==> config.mk <==
export PLATFORM = ihp-sg13g2
export DESIGN_NAME = rom_burst_arbiter
export DESIGN_NICKNAME = d
export VERILOG_FILES = /design/src/rtl/rom_ctrl_pkg.sv /design/src/rtl/rr_arbiter.sv /design/src/rtl/rom_burst_arbiter.sv
export SDC_FILE = /design/constraint.sdc
export NUM_CORES = 1
export LEC_CHECK = 0
export BUFFER_PORTS_ARGS = -buffer_cell sg13g2_buf_2
export CAP_MARGIN = 20
export CORE_MARGIN = 25
export CORE_UTILIZATION = 30
export DETAILED_ROUTE_END_ITERATION = 7
export GPL_TIMING_DRIVEN = 1
export MAX_ROUTING_LAYER = Metal4
export PLACE_DENSITY = 0.57
export SLEW_MARGIN = 20
export SYNTH_ARGS = -nofsm -noshare
export SYNTH_HDL_FRONTEND = slang
export SYNTH_SLANG_ARGS = --single-unit
==> constraint.sdc <==
create_clock -name clk -period 1 [get_ports clk]
set_input_delay 0.2 -clock clk [delete_from_list [all_inputs] [get_ports clk]]
set_output_delay 0.2 -clock clk [all_outputs]
set_load 0.02 [all_outputs]
==> src/rtl/rom_ctrl_pkg.sv <==
// Shared types and helpers for the ROM burst arbiter.
// Holds the default widths, the FSM state enum and the request-field slicer.
package rom_ctrl_pkg;

    localparam int unsigned ADDR_W_DEF = 4;
    localparam int unsigned DATA_W_DEF = 8;
    localparam int unsigned MAX_REQ    = 4;
    localparam int unsigned FLAT_W     = MAX_REQ * ADDR_W_DEF;

    typedef enum logic [0:0] {
        IDLE  = 1'b0,
        BURST = 1'b1
    } state_t;

    // Pull requester idx's field out of a flattened {reqN-1, ..., req0} vector.
    function automatic logic [ADDR_W_DEF-1:0] field_at(input logic [FLAT_W-1:0] flat,
                                                       input int unsigned      idx);
        return ADDR_W_DEF'(flat >> (idx * ADDR_W_DEF));
    endfunction

endpackage

==> src/rtl/rr_arbiter.sv <==
// Round-robin arbiter: one-hot grant searched upward from a rotating pointer.
// The pointer moves to one past the winner on every accepted grant.
module rr_arbiter #(
    parameter int unsigned NUM_REQ = 2,
    parameter int unsigned ID_W    = 1
) (
    input  logic               clk,
    input  logic               rst,
    input  logic               en,
    input  logic [NUM_REQ-1:0] req,
    output logic [NUM_REQ-1:0] grant_c,
    output logic [ID_W-1:0]    grant_id_c,
    output logic               accept_c
);

    logic [ID_W-1:0] ptr_q;
    int unsigned     idx;
    logic            found;

    // First asserted request at or after the pointer, wrapping around.
    always_comb begin
        grant_c    = '0;
        grant_id_c = '0;
        found      = 1'b0;
        idx        = 0;
        for (int unsigned k = 0; k < NUM_REQ; k++) begin
            idx = (32'(ptr_q) + k) % NUM_REQ;
            if (en && !found && req[ID_W'(idx)]) begin
                grant_c[ID_W'(idx)] = 1'b1;
                grant_id_c          = ID_W'(idx);
                found               = 1'b1;
            end
        end
        accept_c = found;
    end

    always_ff @(posedge clk) begin
        if (rst) begin
            ptr_q <= '0;
        end else if (accept_c) begin
            if (grant_id_c == ID_W'(NUM_REQ - 1)) begin
                ptr_q <= '0;
            end else begin
                ptr_q <= grant_id_c + ID_W'(1);
            end
        end
    end

endmodule

==> src/rtl/rom_burst_arbiter.sv <==
// Shares one combinational ROM between NUM_REQ burst requesters and streams
// the bytes out on a single registered, tagged valid/ready channel.
module rom_burst_arbiter
    import rom_ctrl_pkg::*;
#(
    parameter int unsigned NUM_REQ = 2,
    parameter int unsigned ADDR_W  = ADDR_W_DEF,
    parameter int unsigned DATA_W  = DATA_W_DEF,
    parameter int unsigned ID_W    = (NUM_REQ > 1) ? $clog2(NUM_REQ) : 1
) (
    input  logic                      clk,
    input  logic                      rst,
    input  logic [NUM_REQ-1:0]        req_valid,
    output logic [NUM_REQ-1:0]        req_ready,
    input  logic [NUM_REQ*ADDR_W-1:0] req_addr,
    input  logic [NUM_REQ*ADDR_W-1:0] req_len,
    output logic [ADDR_W-1:0]         rom_addr,
    input  logic [DATA_W-1:0]         rom_data,
    output logic                      rd_valid,
    input  logic                      rd_ready,
    output logic [DATA_W-1:0]         rd_data,
    output logic [ID_W-1:0]           rd_id,
    output logic                      rd_last,
    output logic                      busy
);

    state_t              state_q, state_d;
    logic [ADDR_W-1:0]   addr_q, addr_d;
    logic [ADDR_W-1:0]   len_q, len_d;
    logic [ADDR_W-1:0]   cnt_q, cnt_d;
    logic [ID_W-1:0]     id_q, id_d;
    logic                rd_valid_d, rd_last_d;
    logic [DATA_W-1:0]   rd_data_d;
    logic [ID_W-1:0]     rd_id_d;

    logic [NUM_REQ-1:0]  grant_c;
    logic [ID_W-1:0]     grant_id_c;
    logic                accept_c;
    logic                load_c;
    logic [FLAT_W-1:0]   addr_flat_c, len_flat_c;

    rr_arbiter #(
        .NUM_REQ (NUM_REQ),
        .ID_W    (ID_W)
    ) u_arb (
        .clk        (clk),
        .rst        (rst),
        .en         (state_q == IDLE),
        .req        (req_valid),
        .grant_c    (grant_c),
        .grant_id_c (grant_id_c),
        .accept_c   (accept_c)
    );

    assign req_ready   = grant_c;
    assign rom_addr    = addr_q;
    assign busy        = (state_q == BURST);
    assign addr_flat_c = FLAT_W'(req_addr);
    assign len_flat_c  = FLAT_W'(req_len);
    // A new beat may enter the output register when it is empty or draining.
    assign load_c      = (state_q == BURST) && (!rd_valid || rd_ready);

    always_comb begin
        state_d    = state_q;
        addr_d     = addr_q;
        len_d      = len_q;
        cnt_d      = cnt_q;
        id_d       = id_q;
        rd_valid_d = rd_valid;
        rd_data_d  = rd_data;
        rd_id_d    = rd_id;
        rd_last_d  = rd_last;

        if (rd_valid && rd_ready) begin
            rd_valid_d = 1'b0;
            rd_last_d  = 1'b0;
        end

        case (state_q)
            IDLE: begin
                if (accept_c) begin
                    addr_d  = ADDR_W'(field_at(addr_flat_c, 32'(grant_id_c)));
                    len_d   = ADDR_W'(field_at(len_flat_c, 32'(grant_id_c)));
                    cnt_d   = '0;
                    id_d    = grant_id_c;
                    state_d = BURST;
                end
            end
            BURST: begin
                if (load_c) begin
                    rd_valid_d = 1'b1;
                    rd_data_d  = rom_data;
                    rd_id_d    = id_q;
                    rd_last_d  = (cnt_q == len_q);
                    addr_d     = addr_q + ADDR_W'(1);
                    cnt_d      = cnt_q + ADDR_W'(1);
                    if (cnt_q == len_q) begin
                        state_d = IDLE;
                    end
                end
            end
            default: state_d = IDLE;
        endcase
    end

    // Reset drops any partial burst: no trailing beat and no rd_last.
    always_ff @(posedge clk) begin
        if (rst) begin
            state_q  <= IDLE;
            addr_q   <= '0;
            len_q    <= '0;
            cnt_q    <= '0;
            id_q     <= '0;
            rd_valid <= 1'b0;
            rd_data  <= '0;
            rd_id    <= '0;
            rd_last  <= 1'b0;
        end else begin
            state_q  <= state_d;
            addr_q   <= addr_d;
            len_q    <= len_d;
            cnt_q    <= cnt_d;
            id_q     <= id_d;
            rd_valid <= rd_valid_d;
            rd_data  <= rd_data_d;
            rd_id    <= rd_id_d;
            rd_last  <= rd_last_d;
        end
    end

endmodule

# Yosys cells after proc, flatten, opt, wreduce, memory -nomap -nowiden
# Cells that the tools add are included.
# op_classes
reduce_logical	13
eq_ne	3
order_cmp	4
n_addsub	4
n_mux	31
n_bitwise	2
shifts	2
# op_table
operator	count
$mux W1	20
$mux W4	4
$pmux W4 S2	2
$shr A8 B3 Y4	2
$add A4 B1 Y4 const B	2
$logic_and A1 B1 Y1	7
$reduce_and A2 Y1	3
$eq A4 B4 Y1	1
$lt A1 B2 Y1 const B	2
$mux W2	2
$add A1 B1 Y1 const B	2
$demux W1 S1	2
$ge A1 B1 Y1 const B	2
$logic_not A1 Y1	2
$ne A2 B1 Y1 const B	1
$ne A2 B2 Y1 const B	1
$or A2 B2 Y2	1
$pmux W1 S2	1
$logic_or A1 B1 Y1	1
$not A1 Y1	1
# totals
wordCells	69
regBits	26
out_inout_bits	18
in_bits	29

# Longest topological paths before layout
# Gate-level depths: netlist of run 1.
# depth
word_depth	11
depth_mapped	5
ltp_nobuf	5

# Modules after synthesis
# Synthesis of run 1 repeated with hierarchy kept, for this count alone.
# unflattened
hier_cells	154
area_unflattened_um2	2525.6
# by_module_without_submodules
mod	seq_area_each_um2	cells_each	n_inst	area_per_inst_um2
rom_burst_arbiter	1224.7	141	1	2373.2
rr_arbiter	49.0	13	1	152.4

# Worst setup path after synthesis of run 1
# Ideal clock, no wire load.
# synth_timing
path_kind	register to output
start	register state_q (netlist: busy)
end	output req_ready[1]
arrival_time_ps	669
path_stages_with_launch	5
setup_slack_ps	131
path_buffers	1
required_ps	800
cell_sequence	dfrbpq_1 inv_2 nand3_1 inv_4 buf_1
# synth_via
elab_chain_cells	7
elab_cells_between_ends	9
classes_between	mux (3); bitwise (2); reduce/logical (4)
# synth_lines
element	line	source
from (decl)	rom_burst_arbiter.sv:27	state_t state_q, state_d;
from (signal assigned)	rom_burst_arbiter.sv:119	state_q <= state_d;
$not A1 Y1 (no line) (*)	--	
$logic_and A1 B1 Y1	rr_arbiter.sv:28	if (en && !found && req[ID_W'(idx)]) begin
$mux W1	rr_arbiter.sv:28	
$logic_not A1 Y1	rr_arbiter.sv:28	
$logic_and A1 B1 Y1 (2 in series)	rr_arbiter.sv:28	
$mux W2 (*)	rr_arbiter.sv:28	
to (decl)	rom_burst_arbiter.sv:14	output logic [NUM_REQ-1:0] req_ready,
# Every way passes the cells marked *; elsewhere a longest branch is shown, timed or not.

# Worst setup path in the final report of run 1
# layout_timing
start	register u_arb.ptr_q
end	output req_ready[1]
# layout_via
elab_chain_cells	8
elab_cells_between_ends	23
classes_between	add/sub (1); order compare (4); mux (11); bitwise (1); reduce/logical (6)
# layout_lines
element	line	source
from (decl)	rr_arbiter.sv:16	logic [ID_W-1:0] ptr_q;
from (signal assigned)	rr_arbiter.sv:44	ptr_q <= grant_id_c + ID_W'(1);
parallel branches: the longest is 7 deep, another holds $lt A1 B2 Y1	--	
$mux W2 (*)	rr_arbiter.sv:28	
# Every way passes the cells marked *. The select of a mux whose other input is x is not followed.

==> summary.md, run 1 <==
| Metric | Value |
|---|---|
| Status | `finished clean` |
| Critical Path AT | `0.78 ns` |
| Final setup vio count | `0` |
| Detailed Route WL | `5830 µm` |
| Critical Path Start | `u_arb.ptr_q` |
| Yosys cell types | `28` |
| Overall routing resource usage | `5.67%` |
| Layout Nets | `276` |
| Max Slew Vio Count | `0` |
| Area grow syn2layout | `33.6%` |
| Hold path start | `req_len[7]` |
| Routed vias | `1,255` |
| HP Class | `primary input to register` |
| TritonCTS clock tree | `built` |
| P_sw | `517 µW` |
| Max-Cap Viols | `0` |
| Most used DFF post-synth | `dfrbpq_1` |
| Final min period | `0.984 ns` |
| Die X | `141 µm` |
| P_int | `1910 µW` |
| Gr ovfl total | `0` |
| First-pass DRT Iterations | `4` |
| Die footprint | `19,900 µm²` |
| DP HPWL | `4690 µm` |
| Die Ht | `141 µm` |
| Gate power share | `17.9%` |
| Required time of the worst setup path | `0.80 ns` |
| Worst r2r src | `u_arb.ptr_q` |
| Cell Rows | `23` |
| Skew final | `0.00288 ns` |
| N_diodes | `0` |
| Flop pwr share | `64.8%` |
| Worst-Skew Late Latency | `0.20 ns` |
| Yosys top cell by area | `dfrbpq_1` |
| Power density over the cells | `728 nW/µm²` |
| Clk buf depth | `2` |
| Syn_area_per_cell | `16.0 µm²` |
| Post-Synthesis Cells | `156` |
| F_max | `1020 MHz` |
| Largest net degree at the start of global routing | `9` |
| Leak | `0.297 µW` |
| Clock slew at reported path FFs | `0.05 ns` |
| CTS H-tree depth | `2` |
| Placed instance count | `234` |
| DRC violations left | `0` |
| Critical path type | `register to output pin` |
| # Taps | `0` |
| Commonest non-fill, non-tap cell in the layout | `buf_2` |
| First-pass GRT wire length | `8660 µm` |
| Mapped Area | `2500 µm²` |
| Synth top area share | `51.0%` |
| Final Cycle Share | `98.4%` |
| Slew headroom | `90.9%` |
| Ratio of cells with drive above 1 in the final layout | `25.9%` |
| Clock power share | `17.3%` |
| Core region area | `7890 µm²` |
| Vias in the first global route | `1,317` |
| WL per Instance | `23.6 µm` |
| Placer Congestion | `0.628` |
| Worst Setup Start Kind | `register` |
| RSZ-0062 raised after global routing | `yes` |
| Root buf cell | `buf_4` |
| Final setup TNS | `0 ns` |
| IO buf count | `46` |
| Hold-fix buffers, CTS | `0` |
| Register area share after synthesis | `51.0%` |
| Sw Ratio | `21.3%` |
| Synthesis Warnings | `1` |
| Least-Margin Pin Slew | `0.228 ns` |
| I/O Pins | `47` |
| Initial antenna violation count | `0` |
| Antenna viol nets, final | `0` |
| Commonest non-fill, non-tap cells in the layout | `buf_2 (49), tiehi (26), nand2_1 (24), dfrbpq_1 (24), a21oi_1 (17)` |
| Max-fanout violation count | `0` |
| Routed vias/inst | `5.08` |
| Iteration-0 DRC Markers | `98` |
| Starting density of the core | `31.7%` |
| Sink Count | `26` |
| Hold Fails Final Rpt | `0` |
| Crit. End Element | `output pin` |
| Ranking of synthesized cells by area | `dfrbpq_1 (51%), nand2_1 (7.0%), a21oi_1 (6.2%), nand3_1 (4.4%), nor2_1 (3.2%)` |
| Yosys reg bits | `26` |
| Hold WS | `0.171 ns` |
| Final std cells w/o fill | `247` |
| CTS buffer count | `5` |
| CP max FO | `4` |
| Worst vdd ir | `8620 µV` |
-- worst max-delay path, stage by stage (launching register included) --
cell and delay, ns:
dfrbpq_2 0.20, nand2b_2 0.09, nand3_1 0.09, buf_4 0.11, inv_8 0.03, buf_16 0.06
-- stage by stage --
stage | setup slack (ns) | total power [µW] | instance area (µm²) | utilization (%)
after detailed placement | 0.0156 | 1990 | 3120 | 39.6
after global routing | -0.0481 | 2540 | 3330 | 42.3
final | 0.0158 | 2430 | 3330 | 42.3
after CTS | 0.0121 | 2430 | 3260 | 41.4
after floorplan | 0.131 | 1830 | 2680 | -
after global placement | -0.00169 | 1990 | 3120 | 39.6
-- state kept, by name (all words and copies together) (netlist names) --
signal and count:
rd_data 8, cnt_q 4, len_q 4, rom_addr 4, busy 1, id_q 1, rd_id 1, rd_last 1
rd_valid 1, u_arb.ptr_q 1
-- cells in the mapped netlist, types with 3 or more instances --
cell / instances
nand4_1: 5
nor3_1: 7
a21oi_1: 17
a21o_1: 3
nand2_1: 24
nor4_1: 4
buf_1: 3
nor2b_1: 5
xor2_1: 5
and3_1: 3
nand3_1: 12
dfrbpq_1: 26
inv_1: 3
nor2_1: 11
o21ai_1: 8
-- final cells by class --
type	instances	area, µm²
clock inverters	2	10.9
tie cells	26	189
fillers	513	4550
repair buffers	66	630
inverters	5	41.7
flip-flops and latches	26	1280
clock buffers	5	72.6
multi-input cells	117	1110
-- per-layer routing --
layer / track usage [%] / vias to the layer above / wire (µm)
Metal1: - / 715 / -
Metal2: 10.4 / 530 / 3280
Metal3: 6.41 / 10 / 2470
Metal4: 0 / 0 / 73
Metal5: - / - / 0
-- worst paths after layout --
check,endpoint,slack (ns),cells past startpoint
worst min-delay path,len_q[3],0.17,3
worst min register to register,rd_data[3],0.30,2
worst max-delay path,req_ready[1],0.02,5
worst max register to register,rom_addr[0],0.08,7
-- power groups by stage --
stage	clock network, µW	logic [µW]	registers (µW)
CTS	444	416	1570
global placement	0	396	1590
global route	475	483	1580
floorplan	0	216	1620
finish	421	435	1570
detailed placement	0	395	1590
-- repair_timing --
action | in CTS | in global routing
endpoints found under the setup margin | 2 | 8
pin swaps | 1 | 2
resized for setup | 3 | 6
setup buffers | 4 | 2
-- cell families (layout without fill, tap and decap cells) --
logic type / after synthesis / in the layout / share of synthesized area [%]
and+or+nand+nor: 80 / 80 / 28.6
buffers and inverters: 12 / 78 / 4.51
AOI/OAI and AO/OA: 30 / 30 / 11.5
xor gates and xnor gates: 7 / 7 / 4.07
other: 1 / 26 / 0.291
DFF: 26 / 26 / 51.0
Power figures use the tool's default switching activity.
==> run 2, diff against run 1 <==
GPL_ROUTABILITY_DRIVEN = 0   (was not set)
PLACE_DENSITY = 0.59   (was 0.57)
SYNTH_HIERARCHICAL = 1   (was not set)
clock period = 0.89 ns   (was 1 ns; I/O delays follow)
==> run 2 against run 1 <==
The run now ends with setup timing unresolved. Combinational power up 85%. Flip-flop and latch count unchanged. Non-clock buffer count up 19. Synthesized area up 1.2%. Critical path type unchanged. Clock power up 12%. Critical endpoint unchanged. Utilization up 3.7 points.
==> summary.md, run 2 <==
| Metric | Value |
|---|---|
| Mapped Area | `2530 µm² (+1.2%)` |
| Iteration-0 DRC Markers | `43 (-56%)` |
| Max Slew Vio Count | `0 (unchanged)` |
| CTS H-tree depth | `2 (unchanged)` |
| First-pass GRT wire length | `8470 µm (-2.2%)` |
| Die X | `142 µm (+0.38%)` |
| Ranking of synthesized cells by area | `dfrbpq_1 (50%), nand2_1 (7.8%), mux2_1 (7.2%), a21oi_1 (6.1%), nor2_1 (4.6%)` |
| # Taps | `0 (unchanged)` |
| Critical path type | `register to output pin` |
| Synthesis Warnings | `4 (+3)` |
| Worst-Skew Late Latency | `0.19 ns (about the same)` |
| DP HPWL | `4510 µm (-3.9%)` |
| GRT Max-Usage Layer | `Metal2` |
| Area grow syn2layout | `44.3%` |
| Status | `finished with violations` |
| Worst Setup Start Kind | `register` |
| Synth top cells by count | `nand2_1 (27), dfrbpq_1 (26), a21oi_1 (17)` |
| Required time of the worst setup path | `0.71 ns (-0.09 ns)` |
| Least-Margin Pin Slew | `0.167 ns (-0.0614 ns)` |
| FILL cells | `503 (-1.9%)` |
| I/O Pins | `47 (unchanged)` |
| Initial antenna violation count | `0 (unchanged)` |
| Antenna viol nets, final | `0 (unchanged)` |
| Cell Rows | `23 (unchanged)` |
| F_max | `1040 MHz` |
| Critical Path AT | `0.78 ns (about the same)` |
| Max-fanout violation count | `0 (unchanged)` |
| Sink Count | `26 (unchanged)` |
| Commonest non-fill, non-tap cell in the layout | `buf_2` |
| Final min period | `0.960 ns` |
| Layout Nets | `291 (+5.4%)` |
| Yosys reg bits | `26 (unchanged)` |
| Largest net degree at the start of global routing | `9 (unchanged)` |
| Post-DP Area | `3310 µm² (+6.0%)` |
| Core region area | `7930 µm² (+0.53%)` |
| Hold WS | `0.151 ns (-0.0198 ns)` |
| Overall routing resource usage | `5.32% (-0.35 points)` |
| Post-route setup slack | `-0.0697 ns (-0.0855 ns)` |
| Vias in the first global route | `1,363 (+3.5%)` |
| Crit. End Element | `output pin` |
| Post-route cell area | `3650 µm² (+9.3%)` |
| HP Class | `primary input to register` |
| IO buf count | `46 (unchanged)` |
| Synth top area share | `50.4% (-0.59 points)` |
| Post-Synthesis Cells | `154 (-1.3%)` |
| Final setup TNS | `-0.334 ns (-0.334 ns)` |
| Root buf cell | `buf_4` |
| Clk buf depth | `2 (unchanged)` |
| Power density over the cells | `851 nW/µm² (+17%)` |
| Commonest non-fill, non-tap cells in the layout | `buf_2 (53), tiehi (26), buf_1 (24), dfrbpq_1 (24), nand2_1 (23)` |
| Worst vdd ir | `8920 µV (+3.4%)` |
| Leak | `0.284 µW (-4.5%)` |
| Hold Fails Final Rpt | `0 (unchanged)` |
| DRC violations left | `0 (unchanged)` |
| Metal4 usage | `0% (unchanged)` |
| CTS buffer count | `5 (unchanged)` |
| Routed vias/inst | `4.85 (-4.5%)` |
| Final Cycle Share | `108%` |
| First-pass DRT Iterations | `4 (unchanged)` |
| Most used DFF post-synth | `dfrbpq_1` |
| N_diodes | `0 (unchanged)` |
| Metal2 usage | `10.1% (-0.30 points)` |
| Yosys cell types | `27 (-3.6%)` |
| Hold-fix buffers, CTS | `0 (unchanged)` |
| Clock slew at reported path FFs | `0.05 ns (about the same)` |
| Detailed Route WL | `5500 µm (-5.7%)` |
| Die Ht | `142 µm (+0.38%)` |
| Most flops, register | `rd_data` |
| Yosys top cell by area | `dfrbpq_1` |
| Gr ovfl total | `0 (unchanged)` |
| CP max FO | `4 (unchanged)` |
| RSZ-0062 raised after global routing | `yes` |
| Largest register FFs | `8 (unchanged)` |
| Ratio of cells with drive above 1 in the final layout | `36.5% (+11 points)` |
| Max-Cap Viols | `0 (unchanged)` |
| WL per Instance | `20.9 µm (-11%)` |
| Register area share after synthesis | `50.4% (-0.59 points)` |
| TritonCTS clock tree | `built` |
| GR Util Metal3 | `5.75% (-0.66 points)` |
| Slew headroom | `93.3% (+2.5 points)` |
| Failing checks | `setup timing` |
| Syn_area_per_cell | `16.4 µm² (+2.5%)` |
| Final design utilization | `46.0% (+3.7 points)` |
| Final setup vio count | `10 (+10)` |
| Routed vias | `1,276 (+1.7%)` |
| Die footprint | `20,100 µm² (+0.75%)` |
| Skew final | `0.00397 ns (+0.00109 ns)` |
| Starting density of the core | `31.9% (+0.20 points)` |
| Most numerous cell in the Yosys netlist | `nand2_1` |
==> run 2: area by class of cell <==
class	instances	area, µm²	area share (%)
Clock buffer	6	79.8	2.19
Clock inverter	2	10.9	0.299
Inverter	4	29.0	0.796
Multi-Input combinational cell	114	1220	33.4
Sequential cell	26	1280	35.0
Tie cell	26	189	5.18
Timing Repair Buffer	85	842	23.1
==> run 2: what timing repair did <==
action / in CTS / in global routing
setup endpoints to repair: 19 / 25
pin swaps: 0 / 7
gates resized for setup: 12 / 24
setup buffers: 2 / 5
endpoints found under the hold margin: 0 / 0
==> run 2: worst paths after layout <==
kind / cells past startpoint / slack [ns] / from / endpoint
max: 6 / -0.07 / busy / req_ready[1]
min: 3 / 0.15 / rom_data[0] / rd_data[0]
max reg2reg: 8 / -0.07 / busy / rom_addr[3]
min reg2reg: 2 / 0.30 / rd_id / rd_id
==> run 2: kinds of logic (layout without fill, tap and decap cells) <==
family	Yosys count	after routing	synth area share (%)
multiplexers	10	10	7.18
other	2	26	0.575
AO/OA/AOI/OAI	25	25	9.55
XOR/XNOR	6	6	3.45
buffers and inverters	12	97	4.67
flip-flops	26	26	50.4
AND/OR/NAND/NOR	73	73	24.1
==> run 2: layer usage <==
| layer | vias to the layer above | wire length [µm] |
|---|---|---|
| Metal2 | 550 | 3240 |
| Metal1 | 722 | - |
| Metal5 | - | 0 |
| Metal3 | 4 | 2240 |
| Metal4 | 0 | 19 |
==> run 2: worst max-delay path, stage by stage (launching register included) <==
cell and delay [ns]:
dfrbpq_2 0.20, inv_4 0.04, nand2_2 0.05, a21oi_2 0.07, buf_2 0.09, buf_8 0.07
buf_8 0.07
==> run 2: through the flow <==
| stage | std cells | setup slack [ns] | total power [µW] |
|---|---|---|---|
| floorplan | 178 | -0.0152 | 2250 |
| global placement | 249 | -0.111 | 2520 |
| finish | 263 | -0.0697 | 3100 |
| detailed placement | 249 | -0.101 | 2520 |
| CTS | 259 | -0.0866 | 3050 |
| global route | 263 | -0.117 | 3260 |
==> run 2: report_power, final <==
group	switching, µW	internal [µW]
combinational	394	412
sequential	65.9	1760
clock	243	227
total	704	2400
